Note: the PDK is modified. The flow below ran on ASAP7 with modified .lib files, in which the cells' delays, pin capacitances and power were randomly rescaled. The results are therefore not those of the original ASAP7. The other PDK files (.lef, .gds, wire RC) are unchanged.

`src/rtl/dmem_pkg.sv`:
```
// Shared types and helpers for the data-memory responder.
// Optional feature macro used by the top: DMEM_TIMEOUT_EN.
package dmem_pkg;

  typedef enum logic [1:0] {
    IDLE = 2'd0,
    REQ  = 2'd1,
    DONE = 2'd2
  } dmem_state_t;

  // Read data substituted when an I/O access is aborted.
  localparam logic [63:0] IO_ABORT_WORD = '1;

  // Width of the offset into the I/O window above io_base.
  function automatic int io_addr_bits(input int addr_width, input int base);
    int span;
    span = (1 << addr_width) - base;
    return (span > 1) ? $clog2(span) : 1;
  endfunction

endpackage

```
`src/rtl/dmem_ram.sv`:
```
// Single-port synchronous RAM, read-first, with a resettable output register.
module dmem_ram #(
  parameter int width = 16,
  parameter int depth = 240,
  localparam int aw = (depth > 1) ? $clog2(depth) : 1
) (
  input  logic             clk,
  input  logic             reset,
  input  logic             en,
  input  logic             we,
  input  logic             re,
  input  logic [aw-1:0]    addr,
  input  logic [width-1:0] wdata,
  output logic [width-1:0] rdata
);

  logic [width-1:0] mem [depth];

  always_ff @(posedge clk) begin
    if (en && we) begin
      mem[addr] <= wdata;
    end
  end

  // Separate read register: sees the old word on a same-edge write.
  always_ff @(posedge clk) begin
    if (reset) begin
      rdata <= '0;
    end else if (en && re) begin
      rdata <= mem[addr];
    end
  end

endmodule

```
`src/rtl/dmem_responder.sv`:
```
// Data-port target: RAM below io_base, stalling req/ack peripheral port above it.
// Optional macro DMEM_TIMEOUT_EN adds an I/O abort timer and timeout_flag.
module dmem_responder
  import dmem_pkg::*;
#(
  parameter int width       = 16,
  parameter int daddr_width = 8,
  parameter int io_base     = 'hF0
`ifdef DMEM_TIMEOUT_EN
  , parameter int timeout   = 64
`endif
) (
  input  logic                                          clk,
  input  logic                                          reset,
  input  logic [daddr_width-1:0]                        daddr,
  input  logic                                          dwrite,
  input  logic                                          mem_read,
  input  logic [width-1:0]                              dD,
  output logic [width-1:0]                              dQ,
  output logic                                          wait_state,
  output logic                                          io_req,
  output logic                                          io_we,
  output logic [io_addr_bits(daddr_width, io_base)-1:0] io_addr,
  output logic [width-1:0]                              io_wdata,
  input  logic [width-1:0]                              io_rdata,
  input  logic                                          io_ack
`ifdef DMEM_TIMEOUT_EN
  , output logic                                        timeout_flag
`endif
);

  localparam int io_aw  = io_addr_bits(daddr_width, io_base);
  localparam int ram_aw = (io_base > 1) ? $clog2(io_base) : 1;
  localparam logic [daddr_width-1:0] io_base_a = daddr_width'(io_base);

  dmem_state_t state_reg, state_next;

  logic             io_sel, access, io_start, ram_accept, expire;
  logic             src_io_reg, io_we_reg;
  logic [io_aw-1:0] io_addr_reg;
  logic [width-1:0] io_wdata_reg, io_rdata_reg, ram_q;

  assign io_sel     = (daddr >= io_base_a);
  assign access     = dwrite | mem_read;
  assign io_start   = (state_reg == IDLE) && access && io_sel;
  assign ram_accept = (state_reg == IDLE) && access && !io_sel;

  dmem_ram #(
    .width (width),
    .depth (io_base)
  ) u_ram (
    .clk   (clk),
    .reset (reset),
    .en    (ram_accept),
    .we    (dwrite),
    .re    (mem_read),
    .addr  (daddr[ram_aw-1:0]),
    .wdata (dD),
    .rdata (ram_q)
  );

  always_comb begin
    state_next = state_reg;
    wait_state = 1'b0;
    io_req     = 1'b0;
    unique case (state_reg)
      IDLE: begin
        if (io_start) begin
          wait_state = 1'b1;
          state_next = REQ;
        end
      end
      REQ: begin
        io_req     = 1'b1;
        wait_state = 1'b1;
        if (io_ack || expire) begin
          state_next = DONE;
        end
      end
      DONE:    state_next = IDLE;
      default: state_next = IDLE;
    endcase
    // The CPU must never be held while the responder is being reset.
    if (reset) begin
      wait_state = 1'b0;
    end
  end

  always_ff @(posedge clk) begin
    if (reset) begin
      state_reg    <= IDLE;
      src_io_reg   <= 1'b0;
      io_we_reg    <= 1'b0;
      io_addr_reg  <= '0;
      io_wdata_reg <= '0;
      io_rdata_reg <= '0;
    end else begin
      state_reg <= state_next;
      if (io_start) begin
        io_we_reg    <= dwrite;
        io_addr_reg  <= io_aw'(daddr - io_base_a);
        io_wdata_reg <= dD;
      end
      if ((state_reg == REQ) && io_ack && !io_we_reg) begin
        io_rdata_reg <= io_rdata;
      end else if (expire) begin
        io_rdata_reg <= IO_ABORT_WORD[width-1:0];
      end
      // DONE is the edge where the CPU consumes the I/O access.
      if (state_reg == DONE) begin
        src_io_reg <= 1'b1;
      end else if (ram_accept) begin
        src_io_reg <= 1'b0;
      end
    end
  end

`ifdef DMEM_TIMEOUT_EN
  localparam int cnt_w = $clog2(timeout) + 1;
  localparam logic [cnt_w-1:0] cnt_last = cnt_w'(timeout - 1);

  logic [cnt_w-1:0] cnt_reg;
  logic             flag_reg;

  // An ack on the expiry cycle takes precedence over the abort.
  assign expire       = (state_reg == REQ) && !io_ack && (cnt_reg == cnt_last);
  assign timeout_flag = flag_reg;

  always_ff @(posedge clk) begin
    if (reset) begin
      cnt_reg  <= '0;
      flag_reg <= 1'b0;
    end else begin
      if (io_start) begin
        cnt_reg <= '0;
      end else if (state_reg == REQ) begin
        cnt_reg <= cnt_reg + cnt_w'(1);
      end
      if (expire) begin
        flag_reg <= 1'b1;
      end
    end
  end
`else
  assign expire = 1'b0;
`endif

  assign dQ       = src_io_reg ? io_rdata_reg : ram_q;
  assign io_we    = io_we_reg;
  assign io_addr  = io_addr_reg;
  assign io_wdata = io_wdata_reg;

endmodule

```
`config.mk`:
```
export PLATFORM = asap7
export DESIGN_NAME = dmem_responder
export DESIGN_NICKNAME = d
export VERILOG_FILES = /design/src/rtl/dmem_pkg.sv /design/src/rtl/dmem_ram.sv /design/src/rtl/dmem_responder.sv
export SDC_FILE = /design/constraint.sdc
export NUM_CORES = 2
export LEC_CHECK = 0
export BUFFER_PORTS_ARGS = -buffer_cell BUFx2_ASAP7_75t_R
export CAP_MARGIN = 25
export CORE_MARGIN = 0.5
export CORE_UTILIZATION = 48
export CORNER = WC
export CTS_CLUSTER_SIZE = 25
export DETAILED_ROUTE_END_ITERATION = 10
export GPL_TIMING_DRIVEN = 0
export PLACE_DENSITY = 0.66
export RECOVER_POWER = 25
export SLEW_MARGIN = 25
export SYNTH_ARGS = -nofsm -noshare
export SYNTH_HDL_FRONTEND = slang
export SYNTH_HIERARCHICAL = 1
export SYNTH_MINIMUM_KEEP_SIZE = 0
export SYNTH_SLANG_ARGS = --single-unit
export WC_NLDM_LIB_FILES = /design/modified/asap7sc7p5t_AO_RVT_SS_nldm_211120.lib /design/modified/asap7sc7p5t_INVBUF_RVT_SS_nldm_220122.lib /design/modified/asap7sc7p5t_OA_RVT_SS_nldm_211120.lib /design/modified/asap7sc7p5t_SIMPLE_RVT_SS_nldm_211120.lib /design/modified/asap7sc7p5t_SEQ_RVT_SS_nldm_220123.lib
```
`constraint.sdc`:
```
# times in ps, capacitances in fF
create_clock -name clk -period 1760 [get_ports clk]
set_input_delay 0 -clock clk [delete_from_list [all_inputs] [get_ports clk]]
set_output_delay 0 -clock clk [all_outputs]
set_load 10 [all_outputs]
```
`asap7_excerpts/config.mk`:
```
# From asap7/config.mk (excerpt)
# The design's config.mk overrides what is set with ?=.
export DONT_USE_CELLS          = *x1p*_ASAP7* *xp*_ASAP7*
export DONT_USE_CELLS          += SDF* ICG*
export IO_PLACER_H             ?= M4
export IO_PLACER_V             ?= M5
export PLACE_DENSITY ?= 0.60
export MIN_ROUTING_LAYER       ?= M2
export MIN_CLK_ROUTING_LAYER   ?= M4
export MAX_ROUTING_LAYER       ?= M7
```
`asap7_excerpts/tech.lef`:
```
# From asap7/lef/asap7_tech_1x_201209.lef (excerpt)
LAYER M2
  TYPE ROUTING ;
  DIRECTION HORIZONTAL ;
  WIDTH 0.018 ;
  PITCH 0.045 0.036 ;
END M2
LAYER M3
  TYPE ROUTING ;
  DIRECTION VERTICAL ;
  PITCH 0.036 ;
  WIDTH 0.018 ;
END M3
LAYER M4
  TYPE ROUTING ;
  DIRECTION HORIZONTAL ;
  PITCH 0.048 ;
  WIDTH 0.024 ;
END M4
LAYER M5
  TYPE ROUTING ;
  DIRECTION VERTICAL ;
  PITCH 0.048 ;
  WIDTH 0.024 ;
END M5
LAYER M6
  TYPE ROUTING ;
  DIRECTION HORIZONTAL ;
  PITCH 0.064 ;
  WIDTH 0.032 ;
END M6
LAYER M7
  TYPE ROUTING ;
  DIRECTION VERTICAL ;
  PITCH 0.064 ;
  WIDTH 0.032 ;
  TYPE ROUTING ;
  DIRECTION VERTICAL ;
END M7
# From asap7/lef/asap7sc7p5t_28_R_1x_220121a.lef (excerpt)
SITE asap7sc7p5t
  CLASS CORE ;
  SIZE 0.054 BY 0.270 ;
END asap7sc7p5t
```
`asap7_excerpts/setRC.tcl`:
```
# From asap7/setRC.tcl (excerpt)
# Resistance in kohm and capacitance in fF, per um of wire. Final timing uses extracted values instead.
set_layer_rc -layer M2 -resistance 4.62311E-02 -capacitance 1.84542E-01
set_layer_rc -layer M3 -resistance 3.63251E-02 -capacitance 1.53955E-01
set_layer_rc -layer M4 -resistance 2.03083E-02 -capacitance 1.89434E-01
set_layer_rc -layer M5 -resistance 1.93005E-02 -capacitance 1.71593E-01
set_layer_rc -layer M6 -resistance 1.18619E-02 -capacitance 1.76146E-01
set_layer_rc -layer M7 -resistance 1.25311E-02 -capacitance 1.47030E-01
set_wire_rc -signal -resistance 3.23151E-02 -capacitance 1.73323E-01
set_wire_rc -clock -resistance 5.13971E-02 -capacitance 1.44549E-01
```
`asap7_excerpts/modified/cells.lib`:
```
/* modified .lib: these are not the original PDK's values */
/* An excerpt, not the whole library; the values are the modified ones that the flow read. It holds,
   for a selection of cell families, the type with the most total area after synthesis. Some cells
   of the worst setup path after layout are included. Delay tables are given for some arcs of that
   path, cut to the rows and columns near its slews and loads. Where several tables fit an arc's
   edges, the slowest sets its delay; tables that set no delay on this path are left out. Further
   tables are examples, with their first few index points only. All files have the units and
   conditions of the first. Everything else is left out. */
/* /design/modified/asap7sc7p5t_AO_RVT_SS_nldm_211120.lib (modified) */
library (asap7sc7p5t_AO_RVT_SS_nldm_211120) {
  delay_model : table_lookup;
  capacitive_load_unit (1,ff);
  leakage_power_unit : "1pW";
  time_unit : "1ps";
  voltage_unit : "1V";
  input_threshold_pct_fall : 50;
  input_threshold_pct_rise : 50;
  nom_voltage : 0.63;
  output_threshold_pct_fall : 50;
  output_threshold_pct_rise : 50;
  slew_lower_threshold_pct_fall : 10;
  slew_lower_threshold_pct_rise : 10;
  slew_upper_threshold_pct_fall : 90;
  slew_upper_threshold_pct_rise : 90;
  lu_table_template (delay_template_7x7_x1) {
    variable_1 : input_net_transition;
    variable_2 : total_output_net_capacitance;
  }
  power_lut_template (power_template_7x7_x1) {
    variable_1 : input_transition_time;
    variable_2 : total_output_net_capacitance;
  }
  cell (AO21x1_ASAP7_75t_R) {
    area : 0.08748;
    leakage_power () {
      value : 1946.6;
    }
    pin (Y) {
      direction : output;
      function : "(A1 * A2) + (B)";
      timing () {
        related_pin : "B";
        timing_sense : positive_unate;
        timing_type : combinational;
        when : "(!A1 * A2)";
        cell_fall (delay_template_7x7_x1) {
          index_1 ("20, 40, 80, 160");
          index_2 ("0.72, 1.44, 2.88");
          values ( \
            "32.1086, 36.3711, 43.6702", \
            "36.4388, 40.7035, 48.0258", \
            "42.6882, 47.262, 54.8959", \
            "51.6774, 56.4904, 64.3801" \
          );
        }
      }
      internal_power () {
        related_pin : "B";
        when : "(!A1 * !A2)";
        rise_power (power_template_7x7_x1) {
          index_1 ("5, 10");
          index_2 ("0.72, 1.44");
          values ( \
            "0.0553202, 0.0571349", \
            "0.0537177, 0.0556027" \
          );
        }
      }
    }
    pin (A1) {
      direction : input;
      capacitance : 0.442475;
    }
    pin (A2) {
      direction : input;
      capacitance : 0.454297;
    }
    pin (B) {
      direction : input;
      capacitance : 0.455061;
    }
  }
}
/* /design/modified/asap7sc7p5t_INVBUF_RVT_SS_nldm_220122.lib (modified) */
library (asap7sc7p5t_INVBUF_RVT_SS_nldm_211120) {
  lu_table_template (delay_template_7x7_x1) {
    variable_1 : input_net_transition;
    variable_2 : total_output_net_capacitance;
  }
  cell (BUFx12f_ASAP7_75t_R) {
    area : 0.26244;
    pin (Y) {
      direction : output;
      function : "A";
      timing () {
        related_pin : "A";
        timing_sense : positive_unate;
        timing_type : combinational;
        cell_rise (delay_template_7x7_x1) {
          index_1 ("10, 20, 40");
          index_2 ("11.52, 23.04");
          values ( \
            "27.0272, 34.0331", \
            "30.6752, 37.7051", \
            "37.2683, 44.254" \
          );
        }
      }
    }
    pin (A) {
      direction : input;
      capacitance : 1.84942;
    }
  }
  cell (BUFx2_ASAP7_75t_R) {
    area : 0.0729;
    leakage_power () {
      value : 1735.03;
    }
    pin (Y) {
      direction : output;
      function : "A";
      timing () {
        related_pin : "A";
        timing_sense : positive_unate;
        timing_type : combinational;
        cell_rise (delay_template_7x7_x1) {
          index_1 ("5, 10, 20, 40, 80, 160, 320");
          index_2 ("1.44, 2.88, 5.76, 11.52, 23.04, 46.08");
          values ( \
            "24.6512, 30.0018, 39.7591, 58.6279, 95.9665, 170.507", \
            "26.5672, 31.9419, 41.5987, 60.55, 97.8074, 172.377", \
            "30.196, 35.5221, 45.2883, 64.1653, 101.536, 176.08", \
            "37.069, 42.4159, 52.1911, 70.9834, 108.364, 182.923", \
            "47.3624, 52.8599, 62.7632, 81.688, 118.946, 193.499", \
            "61.5401, 67.3739, 77.3526, 96.3914, 133.641, 208.054", \
            "80.6381, 87.2333, 97.8091, 116.596, 153.879, 228.655" \
          );
        }
      }
    }
    pin (A) {
      direction : input;
      capacitance : 0.430525;
    }
  }
  cell (INVx1_ASAP7_75t_R) {
    area : 0.04374;
    leakage_power () {
      value : 608.156;
    }
    pin (Y) {
      direction : output;
      function : "!A";
      timing () {
        related_pin : "A";
        timing_sense : negative_unate;
        timing_type : combinational;
        cell_rise (delay_template_7x7_x1) {
          index_1 ("5, 10, 20");
          index_2 ("0.72, 1.44, 2.88");
          values ( \
            "7.65074, 11.2599, 18.3866", \
            "9.01323, 12.6473, 19.7821", \
            "11.7117, 15.4222, 22.573" \
          );
        }
      }
    }
    pin (A) {
      direction : input;
      capacitance : 0.659793;
    }
  }
}
/* /design/modified/asap7sc7p5t_OA_RVT_SS_nldm_211120.lib (modified) */
library (asap7sc7p5t_OA_RVT_SS_nldm_211120) {
  lu_table_template (delay_template_7x7_x1) {
    variable_1 : input_net_transition;
    variable_2 : total_output_net_capacitance;
  }
  cell (OA211x2_ASAP7_75t_R) {
    area : 0.11664;
    leakage_power () {
      value : 1750.88;
    }
    pin (Y) {
      direction : output;
      function : "(A1 * B * C) + (A2 * B * C)";
      timing () {
        related_pin : "A1";
        timing_sense : positive_unate;
        timing_type : combinational;
        cell_rise (delay_template_7x7_x1) {
          index_1 ("5, 10, 20");
          index_2 ("1.44, 2.88");
          values ( \
            "41.6173, 48.7942", \
            "43.1435, 50.3029", \
            "46.401, 53.5812" \
          );
        }
      }
    }
    pin (A1) {
      direction : input;
      capacitance : 0.457043;
    }
    pin (A2) {
      direction : input;
      capacitance : 0.486217;
    }
    pin (B) {
      direction : input;
      capacitance : 0.368591;
    }
    pin (C) {
      direction : input;
      capacitance : 0.378908;
    }
  }
}
/* /design/modified/asap7sc7p5t_SIMPLE_RVT_SS_nldm_211120.lib (modified) */
library (asap7sc7p5t_SIMPLE_RVT_SS_nldm_211120) {
  lu_table_template (delay_template_7x7_x1) {
    variable_1 : input_net_transition;
    variable_2 : total_output_net_capacitance;
  }
  power_lut_template (power_template_7x7_x1) {
    variable_1 : input_transition_time;
    variable_2 : total_output_net_capacitance;
  }
  cell (AND2x2_ASAP7_75t_R) {
    area : 0.08748;
    pin (Y) {
      direction : output;
      function : "(A * B)";
      timing () {
        related_pin : "B";
        timing_sense : positive_unate;
        timing_type : combinational;
        cell_rise (delay_template_7x7_x1) {
          index_1 ("20, 40");
          index_2 ("5.76, 11.52, 23.04");
          values ( \
            "35.9226, 49.8864, 77.3381", \
            "40.5453, 54.5022, 81.9831" \
          );
        }
      }
    }
    pin (A) {
      direction : input;
      capacitance : 0.474346;
    }
    pin (B) {
      direction : input;
      capacitance : 0.519811;
    }
  }
  cell (AND3x1_ASAP7_75t_R) {
    area : 0.08748;
    leakage_power () {
      value : 1070.54;
    }
    pin (Y) {
      direction : output;
      function : "(A * B * C)";
    }
    pin (A) {
      direction : input;
      capacitance : 0.581588;
    }
    pin (B) {
      direction : input;
      capacitance : 0.541801;
    }
    pin (C) {
      direction : input;
      capacitance : 0.540964;
    }
  }
  cell (NAND2x1_ASAP7_75t_R) {
    area : 0.08748;
    leakage_power () {
      value : 1030.1;
    }
    pin (Y) {
      direction : output;
      function : "(!A) + (!B)";
      timing () {
        related_pin : "A";
        timing_sense : negative_unate;
        timing_type : combinational;
        cell_rise (delay_template_7x7_x1) {
          index_1 ("5, 10");
          index_2 ("0.72, 1.44");
          values ( \
            "11.775, 15.5087", \
            "13.0684, 16.8342" \
          );
        }
      }
    }
    pin (A) {
      direction : input;
      capacitance : 1.07288;
    }
    pin (B) {
      direction : input;
      capacitance : 1.07236;
    }
  }
  cell (NOR2x1_ASAP7_75t_R) {
    area : 0.08748;
    leakage_power () {
      value : 1934.12;
    }
    pin (Y) {
      direction : output;
      function : "(!A * !B)";
      timing () {
        related_pin : "B";
        timing_sense : negative_unate;
        timing_type : combinational;
        cell_fall (delay_template_7x7_x1) {
          index_1 ("160, 320");
          index_2 ("0.72, 1.44");
          values ( \
            "43.4357, 54.7288", \
            "60.7323, 76.0548" \
          );
        }
      }
      internal_power () {
        related_pin : "B";
        rise_power (power_template_7x7_x1) {
          index_1 ("5, 10, 20");
          index_2 ("0.72, 1.44");
          values ( \
            "0.162947, 0.165319", \
            "0.158578, 0.161423", \
            "0.155054, 0.157368" \
          );
        }
      }
    }
    pin (A) {
      direction : input;
      capacitance : 1.04363;
    }
    pin (B) {
      direction : input;
      capacitance : 1.06078;
    }
  }
  cell (OR3x1_ASAP7_75t_R) {
    area : 0.08748;
    leakage_power () {
      value : 1009.46;
    }
    pin (Y) {
      direction : output;
      function : "(A) + (B) + (C)";
      timing () {
        related_pin : "A";
        timing_sense : positive_unate;
        timing_type : combinational;
        cell_rise (delay_template_7x7_x1) {
          index_1 ("5, 10, 20");
          index_2 ("0.72, 1.44");
          values ( \
            "24.641, 30.8835", \
            "26.8749, 33.148", \
            "31.3298, 37.5697" \
          );
        }
      }
    }
    pin (A) {
      direction : input;
      capacitance : 0.532704;
    }
    pin (B) {
      direction : input;
      capacitance : 0.495576;
    }
    pin (C) {
      direction : input;
      capacitance : 0.496081;
    }
  }
}
/* /design/modified/asap7sc7p5t_SEQ_RVT_SS_nldm_220123.lib (modified) */
library (asap7sc7p5t_SEQ_RVT_SS_nldm_220123) {
  lu_table_template (delay_template_7x7) {
    variable_1 : input_net_transition;
    variable_2 : total_output_net_capacitance;
  }
  power_lut_template (passive_power_template_7x1) {
    variable_1 : input_transition_time;
  }
  cell (DFFHQNx1_ASAP7_75t_R) {
    area : 0.2916;
    leakage_power () {
      value : 3368.62;
    }
    pin (QN) {
      direction : output;
      function : "IQN";
      timing () {
        related_pin : "CLK";
        timing_sense : non_unate;
        timing_type : rising_edge;
        cell_rise (delay_template_7x7) {
          index_1 ("5, 10");
          index_2 ("0.72, 1.44");
          values ( \
            "73.0271, 81.1268", \
            "74.9425, 83.0367" \
          );
        }
      }
    }
    pin (CLK) {
      direction : input;
      capacitance : 0.433239;
      internal_power () {
        when : "(!D * !QN)";
        fall_power (passive_power_template_7x1) {
          index_1 ("5, 10, 20");
          values ( \
            "0.379094, 0.377327, 0.373886" \
          );
        }
      }
    }
    pin (D) {
      direction : input;
      capacitance : 0.508984;
    }
    ff (IQN,IQNN) {
      clocked_on : "CLK";
      next_state : "!D";
    }
  }
}
```
Results with the modified .lib:
* Cells and area after synthesis, for the excerpt's cell types
** Cells by type
- DFFHQNx1 :: number 3896, area of all instances 1136.074 sq um
- AO21x1 :: number 4059, area of all instances 355.081 sq um
- NOR2x1 :: number 3922, area of all instances 343.097 sq um
- OA211x2 :: number 1754, area of all instances 204.587 sq um
- NAND2x1 :: number 2011, area of all instances 175.922 sq um
- BUFx2 :: number 1690, area of all instances 123.201 sq um
- INVx1 :: number 1769, area of all instances 77.376 sq um
- AND3x1 :: number 229, area of all instances 20.033 sq um
- AND2x2 :: number 159, area of all instances 13.909 sq um
- OR3x1 :: number 138, area of all instances 12.072 sq um
- BUFx12f :: number 9, area of all instances 2.362 sq um
- other types (21) :: number 1217, area of all instances 142.680 sq um
- all cells :: number 20853, area of all instances 2606.394 sq um

* Worst setup path after layout, arc by arc
Loads are pin plus wire capacitance. Wire resistance can move a delay away from a plain table lookup.
** Start of the path
- Path kind :: input-to-reg
- Arrival at the input port :: 0.0 ps
** Arc by arc
- BUFx2 :: arc A -> Y, edge in and out rise -> rise, input wire delay 0.1 ps, slew at the input 0.2 ps, fanout 1, output load 0.95 fF, arc delay 21.0 ps, arrival at the output 21.1 ps
- BUFx2 :: arc A -> Y, edge in and out rise -> rise, input wire delay 0.2 ps, slew at the input 13.4 ps, fanout 1, output load 0.85 fF, arc delay 25.6 ps, arrival at the output 46.8 ps
- BUFx2 :: arc A -> Y, edge in and out rise -> rise, input wire delay 0.1 ps, slew at the input 12.7 ps, fanout 1, output load 0.61 fF, arc delay 24.4 ps, arrival at the output 71.3 ps
- BUFx2 :: arc A -> Y, edge in and out rise -> rise, input wire delay 0.0 ps, slew at the input 11.0 ps, fanout 2, output load 4.46 fF, arc delay 37.1 ps, arrival at the output 108.4 ps
- BUFx12f :: arc A -> Y, edge in and out rise -> rise, input wire delay 1.4 ps, slew at the input 39.6 ps, fanout 8, output load 18.95 fF, arc delay 34.7 ps, arrival at the output 144.5 ps
- BUFx6f :: arc A -> Y, edge in and out rise -> rise, input wire delay 13.0 ps, slew at the input 53.3 ps, fanout 10, output load 25.97 fF, arc delay 57.7 ps, arrival at the output 215.3 ps
- BUFx2 :: arc A -> Y, edge in and out rise -> rise, input wire delay 13.3 ps, slew at the input 84.2 ps, fanout 10, output load 28.46 fF, arc delay 133.4 ps, arrival at the output 362.0 ps
- BUFx3 :: arc A -> Y, edge in and out rise -> rise, input wire delay 2.4 ps, slew at the input 223.9 ps, fanout 10, output load 35.41 fF, arc delay 134.7 ps, arrival at the output 499.2 ps
- BUFx3 :: arc A -> Y, edge in and out rise -> rise, input wire delay 16.8 ps, slew at the input 197.2 ps, fanout 10, output load 35.77 fF, arc delay 131.6 ps, arrival at the output 647.5 ps
- AND4x1 :: arc B -> Y, edge in and out rise -> rise, input wire delay 7.9 ps, slew at the input 195.5 ps, fanout 4, output load 2.43 fF, arc delay 66.0 ps, arrival at the output 721.4 ps
- AND2x2 :: arc B -> Y, edge in and out rise -> rise, input wire delay 0.2 ps, slew at the input 37.9 ps, fanout 6, output load 17.99 fF, arc delay 67.0 ps, arrival at the output 788.5 ps
- BUFx2 :: arc A -> Y, edge in and out rise -> rise, input wire delay 4.1 ps, slew at the input 108.4 ps, fanout 10, output load 29.19 fF, arc delay 140.5 ps, arrival at the output 933.2 ps
- AND2x2 :: arc A -> Y, edge in and out rise -> rise, input wire delay 7.7 ps, slew at the input 229.9 ps, fanout 5, output load 4.81 fF, arc delay 55.1 ps, arrival at the output 996.0 ps
- BUFx2 :: arc A -> Y, edge in and out rise -> rise, input wire delay 0.8 ps, slew at the input 35.5 ps, fanout 10, output load 22.14 fF, arc delay 99.7 ps, arrival at the output 1096.6 ps
- NOR2x1 :: arc B -> Y, edge in and out rise -> fall, input wire delay 12.3 ps, slew at the input 179.0 ps, fanout 1, output load 0.65 fF, arc delay 44.3 ps, arrival at the output 1153.3 ps
- AO21x1 :: arc B -> Y, edge in and out fall -> fall, input wire delay 0.1 ps, slew at the input 45.9 ps, fanout 1, output load 0.79 fF, arc delay 37.7 ps, arrival at the output 1191.1 ps
** At the end point
- Arrival time :: 1191.2 ps
- Data required time :: 1929.9 ps
- Setup slack :: 738.8 ps

Results with the modified .lib:
==> qor.txt <==
Synth async-reset ratio = 0%
Reg with most FFs = u_ram/mem
FF-to-FF End = u_ram/mem[160][12]
number of routed nets with antenna violations = 0
start point of the critical path = daddr[1]
Main synth FF type = DFFHQNx1
Congestion Overflow GR = 0
Die W = 74.69 µm
Num CTS Buffers = 242
CTS Root Cell = BUFx16f
nets = 21540
worst setup path end = u_ram/mem[179][10]
Comb power frac = 15.3%
cts repair resizes = 0
worst setup margin = 738.8 ps
first-pass GRT wire length = 176.7 mm
max incr delay on CP = 141 ps
HP Start = dD[0]
std cell rows = 272
cells on worst reg2reg path = 13
critical path endpoint category = flip-flop
syn nets = 20900
Synth Register Bits = 3896
CP delay by family, top = buffers and inverters
Core Footprint = 5405 µm²
Synth Warn # = 33
Final period util = 58.03%
sequential power share = 41.5%
TritonCTS sink count = 3896
skew final = 20.15 ps
Power Internal = 3.602 mW
pwr dens = 1785 nW/µm²
multi-input combinational cell area = 1227 µm²
instance count on the critical path = 16
Seq/Total Area, Yosys = 43.59%
max-cap violations = 0
CTS max path bufs = 4
net switching power = 1.356 mW
Critical Path RT = 1930 ps
FF-to-FF setup slack = 795 ps
# setup viols final = 0
count of cell types in the netlist = 32
Max-slew headroom = 7.977%
placer congestion estimate = 0.8486
worst r2r src = state_reg[1]
Mapped Area = 2606 µm²
Final HPWL DP = 103.5 mm
die span in y = 74.69 µm
worst slack at placement = 766.8 ps
CP Class = in -> reg
CP most frequent cell = BUFx2
number of global-route vias before repair = 176600
Slowest-stage cell, CP = BUFx2
hold_buf cts = 226
vias per cell = 10.87
Sum Neg Setup Slack = 0 ps
fill cell count = 28020
Hold Slack = 33.18 ps
commonest non-fill, non-tap cell in the layout = AO21x1
TritonCTS clock tree = built
Mapped Cells = 20850
Worst VDD drop = 1.638 mV
status = finished clean
Worst setup SP type = input port
PortBufs = 81
Largest register FFs = 3840
Syn Area/Cell = 0.1250 µm²
layout cell share with drive strength beyond 1 = 24.57%
Initial Util = 48.22%
largest net degree at the start of global routing = 22
Post-Route WL = 146.0 mm
commonest non-fill, non-tap cells in the layout = AO21x1, NOR2x1, DFFHQNx1, BUFx2, NAND2x1
minimum clock period = 1021 ps
total number of H-tree levels = 4
1st-pass router iterations = 8
die area = 5578 µm²
unrepaired setup endpoints after global routing = no
Crit Path Max Fanout = 10
Routed wire per std cell = 6.488 µm
register area = 1136 µm²
CP Cell Sequence = BUFx2, BUFx2, BUFx2, BUFx2, BUFx12f, BUFx6f, BUFx2, BUFx3, BUFx3, AND4x1, AND2x2, BUFx2, AND2x2, BUFx2, NOR2x1, AO21x1
clock power share = 43.2%
switching share of total power = 27.15%
critical path arrival = 1191 ps
Hold Vio Cnt, Final = 0
fin. max-slew vios = 0
later-pin clock latency in the skew report = 190 ps
Clock transition at path regs = 21 ps
postcts setup bufs = 0
Hold WC Path Type = in -> reg
synthesis-to-finish area growth = 7.321%
# DRC = 0
GRT Resource Usage Total = 29.60%
I/O pins = 84
Bufs and invs on worst path = 11
vias = 244700
P_leak = 35840 nW
Antenna diodes = 0
Fmax = 0.9792 GHz
drt initial violations = 9339
Slew @ Worst Pin = 294.5 ps
==> power groups by stage <==
stage / clock, mW / combinational [mW] / sequential, mW
6_report: 2.15 / 0.765 / 2.07
3_3_place_gp: 0 / 0.689 / 2.12
2_1_floorplan: 0 / 0.476 / 2.11
4_1_cts: 2.12 / 0.710 / 2.07
5_1_grt: 2.18 / 0.742 / 2.08
3_5_place_dp: 0 / 0.699 / 2.12
==> cells in the mapped netlist, types with 4 or more instances <==
cell      instances  share of area, %
OR5x1            13             0.058
OA33x2          283               1.6
OR4x1           110              0.43
AO32x1           23              0.10
AND2x2          159              0.53
BUFx3           296              0.99
AND5x1           46              0.21
OA31x2            4             0.034
AO21x1         4059                14
BUFx4f           49              0.22
AND4x1           26              0.10
DFFHQNx1       3896                44
BUFx6f           61              0.34
BUFx2          1690               4.7
BUFx12f           9             0.091
AOI21x1          54              0.24
OR2x2            49              0.16
OA211x2        1754               7.8
NOR2x1         3922                13
AO33x2           71              0.40
OR3x1           138              0.46
OAI21x1          36              0.16
NAND2x1        2011               6.7
AO221x1          11             0.062
INVx1          1769               3.0
AND3x1          229              0.77
AOI211x1         16              0.11
OA21x2           64              0.25
==> area by class of cell <==
cell class,instances,share of cell area [%]
buffer,2106,5.872
clock buffer,367,4.339
clock inverter,74,0.2867
inverter,1771,2.770
multi-input combinational,13080,43.85
sequential,3896,40.61
tap,818,0.8527
timing repair buffer,394,1.412
==> metal layers <==
layer	routed length, µm	track usage (%)
M7	772	0.8671
M6	3988	3.977
M5	15200	17.57
M4	34690	24.86
M3	56970	50.33
M2	34410	53.01
==> cells by family (layout without fill, tap and decap cells) <==
| kind of cell | count (synthesis) | after routing | synth area share, % |
|---|---|---|---|
| buffers and inverters | 3877 | 4712 | 9.349 |
| DFF | 3896 | 3896 | 43.59 |
| and+or+nand+nor | 6703 | 6703 | 22.64 |
| AOI/OAI and AO/OA | 6377 | 6377 | 24.42 |
==> worst reg2reg max path: stages (launching register included) <==
cell and delay, ps:
DFFHQNx1 82, BUFx2 52, INVx1 22, OR4x1 80, INVx1 56, NAND2x1 36
OR3x1 89, OR2x2 64, BUFx3 54, BUFx3 98, NOR2x1 112, BUFx2 115
NOR2x1 47, AO21x1 36
==> how the worst min path moves through the flow <==
stage | end | cells past startpoint
6_report | io_wdata[0] | 5
5_1_grt | u_ram/rdata[13] | 9
4_1_cts | u_ram/mem[22][6] | 6
3_5_place_dp | io_rdata_reg[3] | 2
3_3_place_gp | io_rdata_reg[0] | 2
2_1_floorplan | io_rdata_reg[0] | 2
==> stage by stage <==
stage	instances	utilization (%)	cell area [µm²]	power [mW]
2_1_floorplan	20850	-	2606	2.583
3_3_place_gp	21750	48.77	2636	2.812
3_5_place_dp	21820	49.02	2650	2.822
4_1_cts	22490	51.72	2796	4.896
5_1_grt	22510	51.75	2797	4.999
6_report	22510	51.75	2797	4.993
Power figures use the tool's default switching activity.
